File: config.mk
export PLATFORM = ihp-sg13g2
export DESIGN_NAME = tmr_recovery_ctrl
export DESIGN_NICKNAME = d
export VERILOG_FILES = /design/src/rtl/tmr_recovery_ctrl.sv
export SDC_FILE = /design/constraint.sdc
export NUM_CORES = 1
export LEC_CHECK = 0
export BUFFER_PORTS_ARGS = -buffer_cell sg13g2_buf_2
export CORE_MARGIN = 24
export CORE_UTILIZATION = 40
export DETAILED_ROUTE_END_ITERATION = 16
export HOLD_SLACK_MARGIN = 0.15
export PLACE_DENSITY = 0.66
export SLEW_MARGIN = 20
export SYNTH_ARGS = -nofsm -noshare
export SYNTH_HDL_FRONTEND = slang
export SYNTH_SLANG_ARGS = --single-unit
export TNS_END_PERCENT = 100
File: constraint.sdc
create_clock -name clk_i -period 1.6 [get_ports clk_i]
set_clock_uncertainty 0.05 [all_clocks]
set_input_delay 0.08 -clock clk_i [delete_from_list [all_inputs] [get_ports clk_i]]
set_output_delay 0.08 -clock clk_i [all_outputs]
set_load 0.005 [all_outputs]
File: src/rtl/tmr_recovery_ctrl.sv
`default_nettype none
// ============================================================================
// Module   : tmr_recovery_ctrl
// Purpose  : Recovery sequencer for a triple-redundant core cluster.
//            It enables the bus voter's checker and watches its mismatch flag.
//            On a single-hart divergence it halts every hart through debug
//            request, starts the state-resync routine, then releases the harts.
//            A multi-hart divergence is declared an uncorrectable fault.
// Revision : 1.0 - initial release
// ----------------------------------------------------------------------------
// Ports
//   clk_i             in   1       clock
//   rst_ni            in   1       asynchronous active-low reset
//   tmr_enable_i      in   1       TMR mode enable (config register)
//   voter_error_i     in   1       voter mismatch flag
//   voter_error_id_i  in   NHARTS  per-hart mismatch vector from the voter
//   core_halted_i     in   NHARTS  per-hart debug-halted status
//   resync_done_i     in   1       resync routine finished (level or pulse)
//   voter_enable_o    out  1       voter checker enable
//   debug_req_o       out  NHARTS  halt request to every hart
//   resync_start_o    out  1       one-cycle pulse starting the state resync
//   faulty_hart_o     out  NHARTS  one-hot ID of the last corrected hart
//   fault_count_o     out  CNT_W   corrected-fault count, saturating
//   recovery_busy_o   out  1       recovery sequence in progress
//   fatal_o           out  1       uncorrectable fault or recovery timeout
// ============================================================================
module tmr_recovery_ctrl #(
  parameter int NHARTS  = 3,
  parameter int TIMEOUT = 1024,
  parameter int CNT_W   = 16
) (
  input  logic              clk_i,
  input  logic              rst_ni,
  input  logic              tmr_enable_i,
  input  logic              voter_error_i,
  input  logic [NHARTS-1:0] voter_error_id_i,
  input  logic [NHARTS-1:0] core_halted_i,
  input  logic              resync_done_i,
  output logic              voter_enable_o,
  output logic [NHARTS-1:0] debug_req_o,
  output logic              resync_start_o,
  output logic [NHARTS-1:0] faulty_hart_o,
  output logic [CNT_W-1:0]  fault_count_o,
  output logic              recovery_busy_o,
  output logic              fatal_o
);

  // Timeout counter only has to reach TIMEOUT-1.
  localparam int              c_TMO_W    = $clog2(TIMEOUT);
  localparam logic [c_TMO_W-1:0] c_TMO_LAST = c_TMO_W'(TIMEOUT - 1);

  localparam logic [2:0] c_ST_DISABLED = 3'd0;
  localparam logic [2:0] c_ST_ACTIVE   = 3'd1;
  localparam logic [2:0] c_ST_HALT     = 3'd2;
  localparam logic [2:0] c_ST_RESYNC   = 3'd3;
  localparam logic [2:0] c_ST_RELEASE  = 3'd4;
  localparam logic [2:0] c_ST_FATAL    = 3'd5;

  logic [2:0]         r_state;
  logic [2:0]         w_state_next;
  logic [c_TMO_W-1:0] r_tmo_cnt;
  logic               r_drop_pending;
  logic               r_resync_pulse;
  logic [NHARTS-1:0]  r_faulty_hart;
  logic [CNT_W-1:0]   r_fault_cnt;

  logic [NHARTS-1:0]  w_id_low_cleared;
  logic               w_err_single;
  logic               w_err_multi;
  logic               w_all_halted;
  logic               w_none_halted;
  logic               w_tmo_hit;
  logic               w_capture_fault;

  // id & (id-1) clears the lowest set bit: zero result with a non-zero id
  // means exactly one hart diverged, non-zero result means two or more.
  // An all-zero id with the error flag set carries no culprit and is ignored.
  assign w_id_low_cleared = voter_error_id_i & (voter_error_id_i - NHARTS'(1));
  assign w_err_single     = voter_error_i && (voter_error_id_i != '0) &&
                            (w_id_low_cleared == '0);
  assign w_err_multi      = voter_error_i && (w_id_low_cleared != '0);

  assign w_all_halted     = &core_halted_i;
  assign w_none_halted    = ~|core_halted_i;
  assign w_tmo_hit        = (r_tmo_cnt == c_TMO_LAST);

  // ---------------------------------------------------------------------------
  // State register
  // ---------------------------------------------------------------------------
  always_ff @(posedge clk_i or negedge rst_ni) begin
    if (!rst_ni) begin
      r_state <= c_ST_DISABLED;
    end else begin
      r_state <= w_state_next;
    end
  end

  // ---------------------------------------------------------------------------
  // Next-state logic
  // ---------------------------------------------------------------------------
  always_comb begin
    w_state_next = r_state;
    case (r_state)
      c_ST_DISABLED: begin
        if (tmr_enable_i) w_state_next = c_ST_ACTIVE;
      end
      c_ST_ACTIVE: begin
        // Disabling wins over an error seen in the same cycle.
        if (!tmr_enable_i)     w_state_next = c_ST_DISABLED;
        else if (w_err_single) w_state_next = c_ST_HALT;
        else if (w_err_multi)  w_state_next = c_ST_FATAL;
      end
      c_ST_HALT: begin
        // A disable aborts the recovery: skip resync and let the harts go.
        // A full halt seen on the last allowed cycle still beats the timeout.
        if (!tmr_enable_i)     w_state_next = c_ST_RELEASE;
        else if (w_all_halted) w_state_next = c_ST_RESYNC;
        else if (w_tmo_hit)    w_state_next = c_ST_FATAL;
      end
      c_ST_RESYNC: begin
        // The resync routine has no bound here; software owns its duration.
        if (!tmr_enable_i || resync_done_i) w_state_next = c_ST_RELEASE;
      end
      c_ST_RELEASE: begin
        if (w_none_halted)  w_state_next = r_drop_pending ? c_ST_DISABLED : c_ST_ACTIVE;
        else if (w_tmo_hit) w_state_next = c_ST_FATAL;
      end
      c_ST_FATAL: begin
        if (!tmr_enable_i) w_state_next = c_ST_DISABLED;
      end
      default: w_state_next = c_ST_DISABLED;
    endcase
  end

  // ---------------------------------------------------------------------------
  // Output decode (Moore: a pure function of registered state)
  // ---------------------------------------------------------------------------
  always_comb begin
    voter_enable_o  = 1'b0;
    debug_req_o     = '0;
    recovery_busy_o = 1'b0;
    fatal_o         = 1'b0;
    case (r_state)
      c_ST_ACTIVE: begin
        voter_enable_o = 1'b1;
      end
      c_ST_HALT, c_ST_RESYNC: begin
        debug_req_o     = '1;
        recovery_busy_o = 1'b1;
      end
      c_ST_RELEASE: begin
        recovery_busy_o = 1'b1;
      end
      c_ST_FATAL: begin
        fatal_o = 1'b1;
      end
      default: begin
        voter_enable_o = 1'b0;
      end
    endcase
  end

  assign resync_start_o = r_resync_pulse;
  assign faulty_hart_o  = r_faulty_hart;
  assign fault_count_o  = r_fault_cnt;

  // ---------------------------------------------------------------------------
  // Timeout counter: restarts on every state change so it measures time spent
  // in the current HALT or RELEASE visit only.
  // ---------------------------------------------------------------------------
  always_ff @(posedge clk_i or negedge rst_ni) begin
    if (!rst_ni) begin
      r_tmo_cnt <= '0;
    end else if (w_state_next != r_state) begin
      r_tmo_cnt <= '0;
    end else if ((r_state == c_ST_HALT) || (r_state == c_ST_RELEASE)) begin
      r_tmo_cnt <= r_tmo_cnt + c_TMO_W'(1);
    end
  end

  // ---------------------------------------------------------------------------
  // drop_pending remembers an abort so RELEASE exits to DISABLED, not ACTIVE.
  // ---------------------------------------------------------------------------
  always_ff @(posedge clk_i or negedge rst_ni) begin
    if (!rst_ni) begin
      r_drop_pending <= 1'b0;
    end else if (w_state_next == c_ST_DISABLED) begin
      r_drop_pending <= 1'b0;
    end else if (((r_state == c_ST_HALT) || (r_state == c_ST_RESYNC)) && !tmr_enable_i) begin
      r_drop_pending <= 1'b1;
    end
  end

  // ---------------------------------------------------------------------------
  // Resync start: high only in the first RESYNC cycle, which can only be
  // reached from HALT.
  // ---------------------------------------------------------------------------
  always_ff @(posedge clk_i or negedge rst_ni) begin
    if (!rst_ni) begin
      r_resync_pulse <= 1'b0;
    end else begin
      r_resync_pulse <= (r_state == c_ST_HALT) && (w_state_next == c_ST_RESYNC);
    end
  end

  // ---------------------------------------------------------------------------
  // Sticky fault record; survives DISABLED and FATAL, cleared only by reset.
  // ---------------------------------------------------------------------------
  assign w_capture_fault = (r_state == c_ST_ACTIVE) && (w_state_next == c_ST_HALT);

  always_ff @(posedge clk_i or negedge rst_ni) begin
    if (!rst_ni) begin
      r_faulty_hart <= '0;
      r_fault_cnt   <= '0;
    end else if (w_capture_fault) begin
      r_faulty_hart <= voter_error_id_i;
      if (r_fault_cnt != '1) begin
        r_fault_cnt <= r_fault_cnt + CNT_W'(1);
      end
    end
  end

endmodule
`default_nettype wire

After elaboration in Yosys (flattened, before gate mapping) --
Index checks and enable logic that the tools add are counted.
Word-level totals: flip-flop bits (word level) 34, bits of input ports 11, output and inout bits 26, word-level logic and storage cells 62
Cells by class: add/sub/neg operators 3, equality and inequality tests 10, muxes and demuxes 20, bitwise gates (word level) 1, reduce and logical (&&, ||, !) cells 22
Operators with widths (number):
- $mux 3 | 11
- $mux 10 | 2
- $pmux 3 s6 | 1
- $add 16x1->16 const B | 1
- $ne 16x16->1 const B | 1
- $eq 3x2->1 const B | 4
- $add 10x1->10 const B | 1
- $eq 10x10->1 const B | 1
- $logic_not 3->1 | 3
- $eq 3x3->1 const B | 2
- $logic_and 1x1->1 | 6
- $mux 1 | 6
- $reduce_bool 3->1 | 2
- $reduce_or 3->1 | 2
- $reduce_bool 2->1 | 2
- $and 3x3->3 | 1
- $eq 3x1->1 const B | 1
- $logic_or 1x1->1 | 3
- $ne 3x3->1 | 1
- $reduce_and 3->1 | 1
- $sub 3x1->3 const B | 1
- $reduce_and 2->1 | 1
- $reduce_or 2->1 | 1
- $logic_not 1->1 | 1

Longest topological paths before layout --
Gate-level depths: netlist (run 1).
depth after elaboration 11, mapped depth 9, depth with buffers taken out 7

Least setup slack after synthesis (run 1) --
OpenSTA, ideal clock, no wires.
path kind flip-flop to flip-flop, from register r_fault_cnt[0] (netlist: fault_count_o[0]), to register r_fault_cnt[10] (netlist: fault_count_o[10]), setup time 0.123 ns, arrival 1.124 ns, data required time 1.427 ns, slack 0.303 ns, cell stages (with the launch flop) 8, path buffers 1, period minus slack after synthesis 1.297 ns, cell sequence dfrbpq_1 > and3_2 > and3_2 > and2_2 > and4_1 > buf_8 > nand4_1 > xnor2_1
On the way: longest elaborated chain between the ends 2, elaborated cells on any way between the ends 3, those cells by class add/sub (1); eq/ne (1); reduce/logical (1)
RTL lines:
- start: declaration | line 65 | logic [CNT_W-1:0] r_fault_cnt;
- start signal: assignment | line 218 | r_fault_cnt <= r_fault_cnt + CNT_W'(1);
- parallel branches: the longest is 2 deep, another holds $add 16x1->16
Several ways; the timed one is not identified. A chain may end at the register's enable or synchronous reset.

Final worst setup path (run 1) --
from input port core_halted_i[0], to register r_resync_pulse (netlist: resync_start_o)
On the way: longest elaborated chain between the ends 6, elaborated cells on any way between the ends 8, those cells by class eq/ne (1); mux (4); reduce/logical (3)
RTL lines:
- start: declaration | line 37 | input logic [NHARTS-1:0] core_halted_i,
- $reduce_and 3->1 | line 83 | assign w_all_halted = &core_halted_i;
- $mux 3 | line 117 | else if (w_all_halted) w_state_next = c_ST_RESYNC;
- $mux 3 | line 116 | if (!tmr_enable_i) w_state_next = c_ST_RELEASE;
- $pmux 3 s6 (*) | line 103 | case (r_state)
- $eq 3x2->1 (*) | line 202 | r_resync_pulse <= (r_state == c_ST_HALT) && (w_state_next == c_ST_RESYNC);
- $logic_and 1x1->1 (*) | line 202
- end signal: assignment | line 202
- end: declaration | line 63 | logic r_resync_pulse;
Mark *: on every way between the ends. The rest lies on a longest branch, timed or not.

==> results.md, run 1 <==
| Group | Quantity | Value |
|:---|:---|:---|
| run status | Outcome | complete, no violations |
| clocking | Deepest level of the CTS H-tree | 3 |
| routing | Average detailed-routed wire length per instance | 23.2 um |
| logic synthesis | Post-synth cell types | 34 |
| logic synthesis | Number of register bits inferred by synthesis | 34 |
| placement | Total placed instance area | 3670 um^2 |
| logic synthesis | Leading cell types by count after synthesis | sg13g2_dfrbpq_1 (34), sg13g2_nor2_1 (17), sg13g2_a21oi_1 (14), sg13g2_nand2_1 (14), sg13g2_xnor2_1 (13) |
| die | Total core area | 7970 um^2 |
| power and ir drop | Sw Share | 21.4% |
| sta | Final Setup Violations | 0 |
| logic synthesis | Yosys top cell area share | 49.3% |
| logic synthesis | Avg Inst Size Synth | 17.6 um^2 |
| routing | Vias per cell | 5.72 |
| logic synthesis | Part of the Yosys area used for sequential elements | 49.3% |
| setup path | CP startpoint kind | input port |
| routing | Number of nets with antenna violations after detailed routing | 0 |
| logic synthesis | Syn Inst Count | 192 |
| sta | RSZ-0062 raised after global routing | no |
| clocking | Total CTS buffers | 9 |
| global route | Global-route Metal3 utilization | 6.98% |
| setup path | Crit-path max FO | 3 |
| run | Max Cap Viol | 0 |
| worst hold path | Hold worst-path end | r_state[2] |
| cells and area | Number of nets at the end of the flow | 263 |
| die | I/O pins | 37 |
| clocking | Total clock sinks | 34 |
| die | Die height | 140 um |
| logic synthesis | Syn nets | 203 |
| clocking | Bufs on Longest Clock Path | 2 |
| routing | Number of DRC violations after detailed routing | 0 |
| cells and area | Design area | 3980 um^2 |
| setup path | Worst reg2reg path startpoint | r_state[2] |
| die | Die extent in x | 140 um |
| power and ir drop | Leak | 265 nW |
| setup path | Arrival time worst endpoint | 1.54 ns |
| setup path | Kind of critical path | input port to register |
| cells and area | Non-filler cells in the finished layout | 256 |
| global route | Metal2 capacity usage during global routing | 11.2% |
| placement | Post-detailed-placement half-perimeter wirelength | 4610 um |
| logic synthesis | Mapped Area | 3380 um^2 |
| global route | Wire length of the first global-routing pass | 9560 um |
| worst hold path | Path class of the lowest-slack min-delay path | input port to register |
| power and ir drop | Sequential Power Share | 61.6% |
| sta | Fin crit share | 92.6% |
| global route | Antenna violations before repair | 0 |
| routing | Number of violations reported at the end of detailed-routing iteration 0 | 78 |
| cells and area | P&R area growth vs syn | 17.9% |
| die | Number of well taps | 0 |
| clocking | Latest clock arrival within the worst-skew pair | 0.22 ns |
| clocking | Setup bufs post-CTS | 0 |
| clocking | Clock root cell | sg13g2_buf_4 |
| sta | Slew of the pin with the lowest slew margin | 0.258 ns |
| routing | Routed wire length | 5930 um |
| clocking | Clock tree from TritonCTS | done |
| power and ir drop | Peak supply drop | 5970 uV |
| logic synthesis | Commonest register cell after synthesis | sg13g2_dfrbpq_1 |
| placement | Input/output buffers | 36 |
| logic synthesis | Most common cell in the netlist | sg13g2_dfrbpq_1 |
| global route | Global route hottest layer | Metal2 |
| power and ir drop | Fraction of power consumed by the clock network | 19.2% |
| power and ir drop | Switching power of the nets | 0.472 mW |
| sta | Slew margin rel. | 89.7% |
| setup path | Element type at the critical path end | register |
| setup path | Worst reg2reg endpoint | resync_start_o |
| die | Area enclosed by the die boundary | 19600 um^2 |
| power and ir drop | Cell internal power dissipation | 1.73 mW |
| logic synthesis | Synth warnings | 1 |
| global route | Via count of the first global-routing pass | 1552 |
| sta | Final total negative setup slack | 0 ns |
| worst hold path | Launch point of the worst hold path | core_halted_i[2] |
| clocking | Clock transition at the registers of the reported paths | 0.04 ns |
| global route | Overall Global Routing Usage | 4.41% |
| sta | Crit path setup slack, layout | 0.118 ns |
| placement | DP Worst Slack | 0.205 ns |
| routing | Number of search-and-repair iterations in the first detailed-routing pass | 4 |
| global route | GR Metal4 Demand/Resource | 0% |
| global route | Maximum number of pins on one net before global-route repair | 9 |
| cells and area | Share of layout cells above drive strength 1 | 21.9% |
| cells and area | Number of diodes added for antenna fixing | 0 |
| die | Effective utilization at floorplan | 42.4% |
| die | Row count | 23 |
| routing | Count of vias placed by the detailed router | 1465 |
| sta | Max-fanout violation count | 0 |
| setup path | Logic depth of the worst register-to-register path | 6 |
| global route | GRT Residual Overflow | 0 |
| cells and area | Share of the core filled with cells in the final layout | 50.0% |
| placement | Final Wtd Congestion | 0.508 |
| logic synthesis | Most area-consuming cells after synthesis | sg13g2_dfrbpq_1 (49%), sg13g2_xnor2_1 (5.6%), sg13g2_a21oi_1 (3.8%) |
| power and ir drop | Pwr Density | 553 nW/um^2 |
| logic synthesis | Largest area contributor in the synthesized netlist | sg13g2_dfrbpq_1 |
| placement | Number of cells in the design after placement | 232 |
| setup path | Slack of the worst reg-to-reg path | 0.21 ns |
| sta | Final Hold Vio Count | 0 |
| sta | Maximum operating frequency | 0.675 GHz |
| setup path | Worst path required time | 1.66 ns |
| sta | Max-slew violation count | 0 |
| sta | Fin crit period | 1.48 ns |
| power and ir drop | Portion of total power attributed to combinational logic | 19.2% |
| worst hold path | Hold Path Depth | 5 |
worst max-delay path: stages:
cell	delay, ns
sg13g2_dlygate4sd3_1	0.35
sg13g2_buf_2	0.08
sg13g2_nand3_1	0.09
sg13g2_dlygate4sd3_1	0.41
sg13g2_or2_1	0.12
sg13g2_dlygate4sd3_1	0.38
sg13g2_inv_1	0.03
placed cells by master, fill, tap and decap left out, drive strengths merged:
| master | count |
|---|---|
| nand4 | 4 |
| mux2 | 7 |
| dfrbpq | 34 |
| nor2b | 5 |
| or2 | 2 |
| nor4 | 2 |
| and2 | 8 |
| o21ai | 6 |
| nor2 | 17 |
| nand2 | 14 |
| nor3 | 4 |
| buf | 57 |
| xnor2 | 13 |
| a221oi | 2 |
| inv | 15 |
| a21oi | 14 |
| dlygate4sd3 | 9 |
| nand3 | 8 |
| a22oi | 3 |
| nand3b | 2 |
| a21o | 3 |
| nand2b | 7 |
| xor2 | 7 |
| and3 | 4 |
| or3 | 3 |
| and4 | 6 |
cells by family after synthesis:
family / Yosys count / synth area share, %
AO/OA/AOI/OAI: 28 / 8.32
XOR/XNOR: 20 / 8.59
buffers and inverters: 17 / 5.16
flip-flops: 34 / 49.3
multiplexers: 7 / 3.76
AND/OR/NAND/NOR: 86 / 24.9
metrics by stage:
| stage | power, mW | hold WS [ns] |
|---|---|---|
| floorplan | 1.64 | 0.127 |
| global placement | 1.78 | 0.223 |
| detailed placement | 1.79 | 0.230 |
| CTS | 2.23 | 0.207 |
| global route | 2.32 | 0.231 |
| finish | 2.20 | 0.218 |
sequential cells by signal, summed over array words and instances, names as in the netlist:
signal,cells
r_tmo_cnt,10
resync_start_o,1
faulty_hart_o,3
fault_count_o,16
r_drop_pending,1
r_state,3
how the worst max path moves through the flow:
| stage | slack (ns) | end | start |
|---|---|---|---|
| after CTS | 0.13 | resync_start_o | core_halted_i[0] |
| after floorplan | 0.30 | fault_count_o[10] | fault_count_o[0] |
| after global routing | 0.02 | r_tmo_cnt[4] | core_halted_i[0] |
| after global placement | 0.21 | r_tmo_cnt[5] | r_state[0] |
| after detailed placement | 0.21 | r_tmo_cnt[7] | r_state[0] |
| final | 0.12 | resync_start_o | core_halted_i[0] |
repair_timing:
action | CTS | global route
setup endpoints to repair | 0 | 1
resized for setup | 0 | 1
hold endpoints to repair | 10 | 0
hold buffers | 9 | 0
metal layers:
metal / up-vias / wire length, um
Metal1: 811 / -
Metal2: 650 / 3270
Metal3: 4 / 2650
Metal4: 0 / 7
Metal5: - / 0
power by group through the flow:
stage / combinational [mW] / sequential, mW / clock [mW]
global placement: 0.414 / 1.37 / 0
floorplan: 0.290 / 1.35 / 0
global route: 0.478 / 1.37 / 0.475
finish: 0.422 / 1.36 / 0.422
CTS: 0.430 / 1.36 / 0.436
detailed placement: 0.414 / 1.37 / 0
area by class of cell:
cell class	count	area [um^2]
Inverter	9	50.8
Multi-Input combinational cell	141	1540
Sequential cell	34	1670
Clock buffer	9	131
Timing Repair Buffer	57	564
Clock inverter	6	32.7
Fill cell	479	3990
No activity file was read; power rests on OpenSTA's default activity.
==> run 2, diff against run 1 <==
--- a/config.mk
+++ b/config.mk
@@ -5,12 +5,13 @@
 export SDC_FILE = /design/constraint.sdc
 export NUM_CORES = 1
 export LEC_CHECK = 0
-export BUFFER_PORTS_ARGS = -buffer_cell sg13g2_buf_2
+export ABC_AREA = 1
 export CORE_MARGIN = 24
 export CORE_UTILIZATION = 40
 export DETAILED_ROUTE_END_ITERATION = 16
+export DONT_BUFFER_PORTS = 1
 export HOLD_SLACK_MARGIN = 0.15
-export PLACE_DENSITY = 0.66
+export PLACE_DENSITY = 0.61
 export SLEW_MARGIN = 20
 export SYNTH_ARGS = -nofsm -noshare
 export SYNTH_HDL_FRONTEND = slang
==> results.md, run 2 <==
| Group | Quantity | Value |
|:---|:---|:---|
| routing | Detail Route Metal3 WL | 3010 um |
| global route | Maximum number of pins on one net before global-route repair | 35 |
| clocking | Clock tree from TritonCTS | done |
| setup path | CP startpoint kind | input port |
| clocking | Deepest level of the CTS H-tree | 3 |
| cells and area | Share of layout cells above drive strength 1 | 18.1% |
| clocking | Bufs on Longest Clock Path | 2 |
| placement | DP Worst Slack | -0.0578 ns |
| die | Effective utilization at floorplan | 41.6% |
| logic synthesis | Leading cell types by count after synthesis | sg13g2_dfrbpq_1 (34), sg13g2_nand2_1 (33), sg13g2_inv_1 (30) |
| cells and area | P&R area growth vs syn | 20.0% |
| cells and area | Flip-flop count of the largest register after layout | 16 |
| die | I/O pins | 37 |
| logic synthesis | Number of register bits inferred by synthesis | 34 |
| clocking | Clock root cell | sg13g2_buf_4 |
| logic synthesis | Most common cell in the netlist | sg13g2_dfrbpq_1 |
| setup path | Element type at the critical path end | register |
| die | Area enclosed by the die boundary | 20200 um^2 |
| logic synthesis | Synth warnings | 1 |
| power and ir drop | Peak supply drop | 7660 uV |
| global route | Via count of the first global-routing pass | 1689 |
| die | Number of well taps | 0 |
| sta | Max-slew violation count | 0 |
| run status | Outcome | complete, no violations |
| power and ir drop | Pwr Density | 560 nW/um^2 |
| routing | Average detailed-routed wire length per instance | 21.6 um |
| global route | Wire length of the first global-routing pass | 10200 um |
| routing | Number of search-and-repair iterations in the first detailed-routing pass | 4 |
| clocking | Total CTS buffers | 9 |
| sta | Max-fanout violation count | 0 |
| sta | Slew margin rel. | 90.2% |
| placement | Input/output buffers | 0 |
| routing | Highest routing layer actually used | Metal4 |
| sta | Crit path setup slack, layout | 0.0798 ns |
| die | Row count | 24 |
| global route | Overall Global Routing Usage | 4.57% |
| die | Total core area | 8530 um^2 |
| setup path | Kind of critical path | input port to register |
| sta | Fin crit period | 1.52 ns |
| logic synthesis | Most area-consuming cells after synthesis | sg13g2_dfrbpq_1 (47%), sg13g2_nand3_1 (6.9%), sg13g2_nand2_1 (6.7%) |
| routing | Number of nets with antenna violations after detailed routing | 0 |
| global route | GRT Residual Overflow | 0 |
| run | Max Cap Viol | 0 |
| logic synthesis | Largest area contributor in the synthesized netlist | sg13g2_dfrbpq_1 |
| setup path | Cell-by-cell listing of the critical path | dlygate4sd3_1 > nor3_2 > dlygate4sd3_1 > inv_1 > nand2_1 > nand3_1 > dlygate4sd3_1 |
| setup path | Worst path max stage delay | 0.41 ns |
| logic synthesis | Yosys top cell area share | 46.9% |
| logic synthesis | Part of the Yosys area used for sequential elements | 46.9% |
| routing | Routed length on Metal2 | 3560 um |
| routing | Number of DRC violations after detailed routing | 0 |
| setup path | Crit-path max FO | 3 |
| sta | Slew of the pin with the lowest slew margin | 0.245 ns |
| sta | Final Hold Vio Count | 0 |
| clocking | Clock transition at the registers of the reported paths | 0.04 ns |
| logic synthesis | Syn nets | 255 |
| setup path | Slack of the worst reg-to-reg path | 0.12 ns |
| die | Die height | 142 um |
| sta | Maximum operating frequency | 0.658 GHz |
| setup path | Worst path required time | 1.66 ns |
| sta | Final Setup Violations | 0 |
| setup path | Arrival time worst endpoint | 1.58 ns |
| setup path | Bufs and invs on worst path | 4 |
| clocking | Total clock sinks | 34 |
| routing | Routed wire length | 6670 um |
| setup path | Critical-path top delay cell | sg13g2_dlygate4sd3_1 |
| routing | Number of violations reported at the end of detailed-routing iteration 0 | 75 |
| placement | Final Wtd Congestion | 0.476 |
| setup path | Cell type group with the largest total delay on the critical path | buffers and inverters |
| sta | Final total negative setup slack | 0 ns |
| cells and area | Number of diodes added for antenna fixing | 0 |
| cells and area | Most frequent standard cell in the layout excluding fill and tap cells | sg13g2_buf_1 |
| global route | Antenna violations before repair | 0 |
| cells and area | Number of nets at the end of the flow | 315 |
| sta | Fin crit share | 95.0% |
| power and ir drop | Leak | 285 nW |
| routing | Vias per cell | 5.53 |
| cells and area | Highest-count cells in the layout ignoring fill and taps | sg13g2_buf_1 (39), sg13g2_inv_1 (35), sg13g2_nand2_1 (31), sg13g2_dfrbpq_1 (29), sg13g2_nand3_1 (27) |
| worst hold path | Path class of the lowest-slack min-delay path | input port to register |
| logic synthesis | Post-synth cell types | 23 |
| logic synthesis | Syn Inst Count | 244 |
| logic synthesis | Commonest register cell after synthesis | sg13g2_dfrbpq_1 |
| logic synthesis | Avg Inst Size Synth | 14.6 um^2 |
| cells and area | Layout fillers | 512 |
| die | Die extent in x | 142 um |
| routing | Total length of routed Metal4 wires | 91 um |
| logic synthesis | Mapped Area | 3550 um^2 |
| clocking | Latest clock arrival within the worst-skew pair | 0.23 ns |
| setup path | Most used cell along the critical path | sg13g2_dlygate4sd3_1 |
| placement | Post-detailed-placement half-perimeter wirelength | 4810 um |
| routing | Count of vias placed by the detailed router | 1709 |
[run 2: cell types whose count changed after synthesis, moves of 6 or more]
| cell | change |
|---|---|
| sg13g2_and2_1 | -6 |
| sg13g2_and4_1 | -6 |
| sg13g2_nand2_2 | +22 |
| sg13g2_inv_1 | +22 |
| sg13g2_a21oi_1 | -6 |
| sg13g2_nand2_1 | +19 |
| sg13g2_mux2_1 | -7 |
| sg13g2_nor3_1 | +14 |
| sg13g2_nand3_1 | +19 |
[run 2: cell families after synthesis]
logic type             synth area share [%]
flip-flops                             46.9
AO/OA/AOI/OAI                          5.00
XOR/XNOR                               7.35
AND/OR/NAND/NOR                        34.3
buffers and inverters                  6.48
[run 2: area by class of cell]
type	instances	area, um^2	area share, %
clock buffer	10	138	3.23
clock inverter	6	32.7	0.766
inverter	30	165	3.87
multi-input combinational	174	1720	40.2
sequential	34	1670	39.3
timing repair buffer	55	539	12.6
[run 2: final timing paths]
check,startpoint,end,depth (start not counted)
setup / recovery,core_halted_i[0],r_state[2],7
hold / removal,core_halted_i[1],r_state[0],5
setup reg to reg,fault_count_o[1],fault_count_o[7],12
hold reg to reg,r_drop_pending,r_drop_pending,2
max in group asynchronous,rst_ni,fault_count_o[10],4
min in group asynchronous,rst_ni,faulty_hart_o[2],2
[run 2: timing repair]
| item | in CTS | in global routing |
|---|---|---|
| endpoints found under the setup margin | 8 | 22 |
| hold buffers | 11 | 0 |
| endpoints found under the hold margin | 44 | 0 |
| setup buffers | 2 | 7 |
| resized for setup | 1 | 14 |
| gates cloned | 0 | 0 |
| pin swaps | 1 | 3 |
[run 2: power breakdown]
group | switching, mW | internal, mW | total [mW]
Sequential | 0.0598 | 1.31 | 1.37
Combinational | 0.347 | 0.235 | 0.582
Clock | 0.217 | 0.224 | 0.442
[run 2: stage by stage]
stage | hold slack (ns) | utilization, % | area [um^2] | power, mW | std cells
after detailed placement | 0.144 | 43.9 | 3750 | 1.88 | 268
after CTS | 0.162 | 48.3 | 4120 | 2.37 | 297
after global placement | 0.143 | 43.9 | 3750 | 1.88 | 268
final | 0.162 | 50.0 | 4270 | 2.39 | 309
after floorplan | 0.127 | - | 3560 | 1.70 | 244
after global routing | 0.177 | 50.0 | 4270 | 2.53 | 309
[run 2: layer usage]
layer	global-route usage (%)	vias to the layer above
Metal1	-	936
Metal2	11.0	755
Metal3	7.68	18
Metal4	0	0
Metal5	0	-
[run 2: worst min-delay path, stage by stage]
cell,delay [ns]
sg13g2_nor3_2,0.03
sg13g2_a21o_1,0.11
sg13g2_a21oi_1,0.05
sg13g2_nor2_1,0.06
sg13g2_inv_1,0.05
==> run 3, diff against run 2 <==
--- a/config.mk
+++ b/config.mk
@@ -5,7 +5,6 @@
 export SDC_FILE = /design/constraint.sdc
 export NUM_CORES = 1
 export LEC_CHECK = 0
-export ABC_AREA = 1
 export CORE_MARGIN = 24
 export CORE_UTILIZATION = 40
 export DETAILED_ROUTE_END_ITERATION = 16
==> results.md, run 3 (same netlist as run 1, synthesis figures left out) <==
| Group | Quantity | Value |
|:---|:---|:---|
| power and ir drop | Total power | 2.13 mW |
| cells and area | Number of diodes added for antenna fixing | 0 |
| worst hold path | Launch point of the worst hold path | core_halted_i[2] |
| sta | Max-slew violation count | 0 |
| routing | Highest routing layer actually used | Metal4 |
| placement | Input/output buffers | 0 |
| routing | Detail Route Metal3 WL | 2740 um |
| sta | Final total negative setup slack | 0 ns |
| sta | Max-fanout violation count | 0 |
| global route | GRT Residual Overflow | 0 |
| placement | Number of cells in the design after placement | 192 |
| clocking | Deepest level of the CTS H-tree | 3 |
| sta | Fin crit share | 90.3% |
| sta | Final Hold Vio Count | 0 |
| setup path | Worst path required time | 1.66 ns |
| routing | Number of nets with antenna violations after detailed routing | 0 |
| power and ir drop | Fraction of power consumed by the clock network | 19.9% |
| setup path | Logic depth of the worst register-to-register path | 8 |
| routing | Number of DRC violations after detailed routing | 0 |
| cells and area | Highest-count cells in the layout ignoring fill and taps | sg13g2_dfrbpq_1 (34), sg13g2_nor2_1 (17), sg13g2_nand2_1 (14), sg13g2_inv_1 (14), sg13g2_a21oi_1 (14) |
| clocking | Bufs on Longest Clock Path | 2 |
| setup path | Crit-path max FO | 8 |
| routing | Routed wire length | 5820 um |
| cells and area | Flip-flop count of the largest register after layout | 16 |
| power and ir drop | Sw Share | 21.5% |
| power and ir drop | Switching power of the nets | 0.457 mW |
| setup path | Worst reg2reg endpoint | r_tmo_cnt[6] |
| clocking | Setup bufs post-CTS | 0 |
| routing | Total length of routed Metal4 wires | 16 um |
| cells and area | Share of the core filled with cells in the final layout | 45.9% |
| sta | RSZ-0062 raised after global routing | no |
| power and ir drop | Peak supply drop | 2640 uV |
| global route | Via count of the first global-routing pass | 1490 |
| placement | Final Wtd Congestion | 0.527 |
| routing | Number of violations reported at the end of detailed-routing iteration 0 | 67 |
| setup path | Worst reg2reg path startpoint | r_state[2] |
| die | Number of well taps | 0 |
| setup path | Arrival time worst endpoint | 1.50 ns |
| sta | Maximum operating frequency | 0.692 GHz |
| run status | Outcome | complete, no violations |
| sta | Slew of the pin with the lowest slew margin | 0.299 ns |
| sta | Slew margin rel. | 88.1% |
| die | I/O pins | 37 |
| global route | Antenna violations before repair | 0 |
| power and ir drop | Leak | 283 nW |
| setup path | Slack of the worst reg-to-reg path | 0.16 ns |
| cells and area | Most frequent standard cell in the layout excluding fill and tap cells | sg13g2_dfrbpq_1 |
| clocking | Latest clock arrival within the worst-skew pair | 0.22 ns |
| worst hold path | Hold Path Depth | 4 |
| clocking | Post-cts repair resize count | 0 |
| sta | Final Setup Violations | 0 |
| power and ir drop | Portion of total power attributed to combinational logic | 15.8% |
| run | Max Cap Viol | 0 |
| die | Die extent in x | 140 um |
| cells and area | Non-filler cells in the finished layout | 221 |
| setup path | CP startpoint kind | input port |
| sta | Fin crit period | 1.44 ns |
| die | Row count | 23 |
| clocking | Total clock sinks | 34 |
| cells and area | P&R area growth vs syn | 8.32% |
| power and ir drop | Pwr Density | 582 nW/um^2 |
| routing | Average detailed-routed wire length per instance | 26.3 um |
| power and ir drop | Sequential Power Share | 64.3% |
| cells and area | Number of nets at the end of the flow | 228 |
| placement | DP Worst Slack | 0.162 ns |
| global route | Wire length of the first global-routing pass | 9320 um |
| global route | Overall Global Routing Usage | 4.25% |
| die | Area enclosed by the die boundary | 19600 um^2 |
| setup path | Element type at the critical path end | register |
| clocking | Clock tree from TritonCTS | done |
| placement | Post-detailed-placement half-perimeter wirelength | 4340 um |
| routing | Vias per cell | 6.26 |
| clocking | Clock transition at the registers of the reported paths | 0.04 ns |
| sta | Crit path setup slack, layout | 0.156 ns |
| clocking | Clock root cell | sg13g2_buf_4 |
| die | Die height | 140 um |
| setup path | Launching instance or port of the critical path | core_halted_i[0] |
| cells and area | Share of layout cells above drive strength 1 | 8.14% |
| setup path | Kind of critical path | input port to register |
| worst hold path | Hold worst-path end | r_state[2] |
| global route | Maximum number of pins on one net before global-route repair | 35 |
| worst hold path | Path class of the lowest-slack min-delay path | input port to register |
| routing | Routed length on Metal2 | 3060 um |
| die | Effective utilization at floorplan | 42.4% |
| die | Total core area | 7970 um^2 |
| clocking | Total CTS buffers | 9 |
| routing | Count of vias placed by the detailed router | 1383 |
| power and ir drop | Cell internal power dissipation | 1.67 mW |
| routing | Number of search-and-repair iterations in the first detailed-routing pass | 3 |
-- run 3: layer usage --
layer,global-route usage [%],vias to the layer above
Metal1,-,739
Metal3,7.41,2
Metal5,0,-
Metal2,9.83,642
Metal4,0,0
-- run 3: final cells by class --
cell class | count | area [um^2]
fillers | 482 | 4310
flip-flops and latches | 34 | 1670
clock buffers | 9 | 131
repair buffers | 22 | 241
inverters | 9 | 50.8
multi-input cells | 141 | 1540
clock inverters | 6 | 32.7
-- run 3: worst max path at each step --
stage                        endpoint  slack, ns
floorplan           fault_count_o[10]       0.30
global placement         r_tmo_cnt[6]       0.17
detailed placement       r_tmo_cnt[4]       0.16
CTS                      r_tmo_cnt[4]       0.14
global route             r_tmo_cnt[6]       0.01
finish                   r_tmo_cnt[6]       0.16
-- run 3: critical path, cell delays in order --
cell	delay (ns)
sg13g2_dlygate4sd3_1	0.35
sg13g2_nand3_1	0.10
sg13g2_dlygate4sd3_1	0.41
sg13g2_or2_1	0.13
sg13g2_a21oi_1	0.07
sg13g2_or3_1	0.19
sg13g2_buf_1	0.13
sg13g2_nor2_1	0.05
-- run 3: timing repair --
| item | 4_1_cts | 5_1_grt |
|---|---|---|
| hold buffers | 9 | 0 |
| endpoints found under the hold margin | 42 | 0 |
| setup endpoints to repair | 0 | 0 |
-- run 3: power by group through the flow --
stage,clock (mW),combinational [mW],sequential (mW)
floorplan,0,0.290,1.35
global placement,0,0.303,1.38
detailed placement,0,0.309,1.39
CTS,0.436,0.338,1.38
global route,0.473,0.381,1.38
finish,0.423,0.337,1.37
-- run 3: through the flow --
step                hold WS, ns  cell area, um^2
floorplan                 0.127             3380
global placement          0.145             3310
detailed placement        0.148             3310
CTS                       0.151             3620
global route              0.165             3660
finish                    0.158             3660
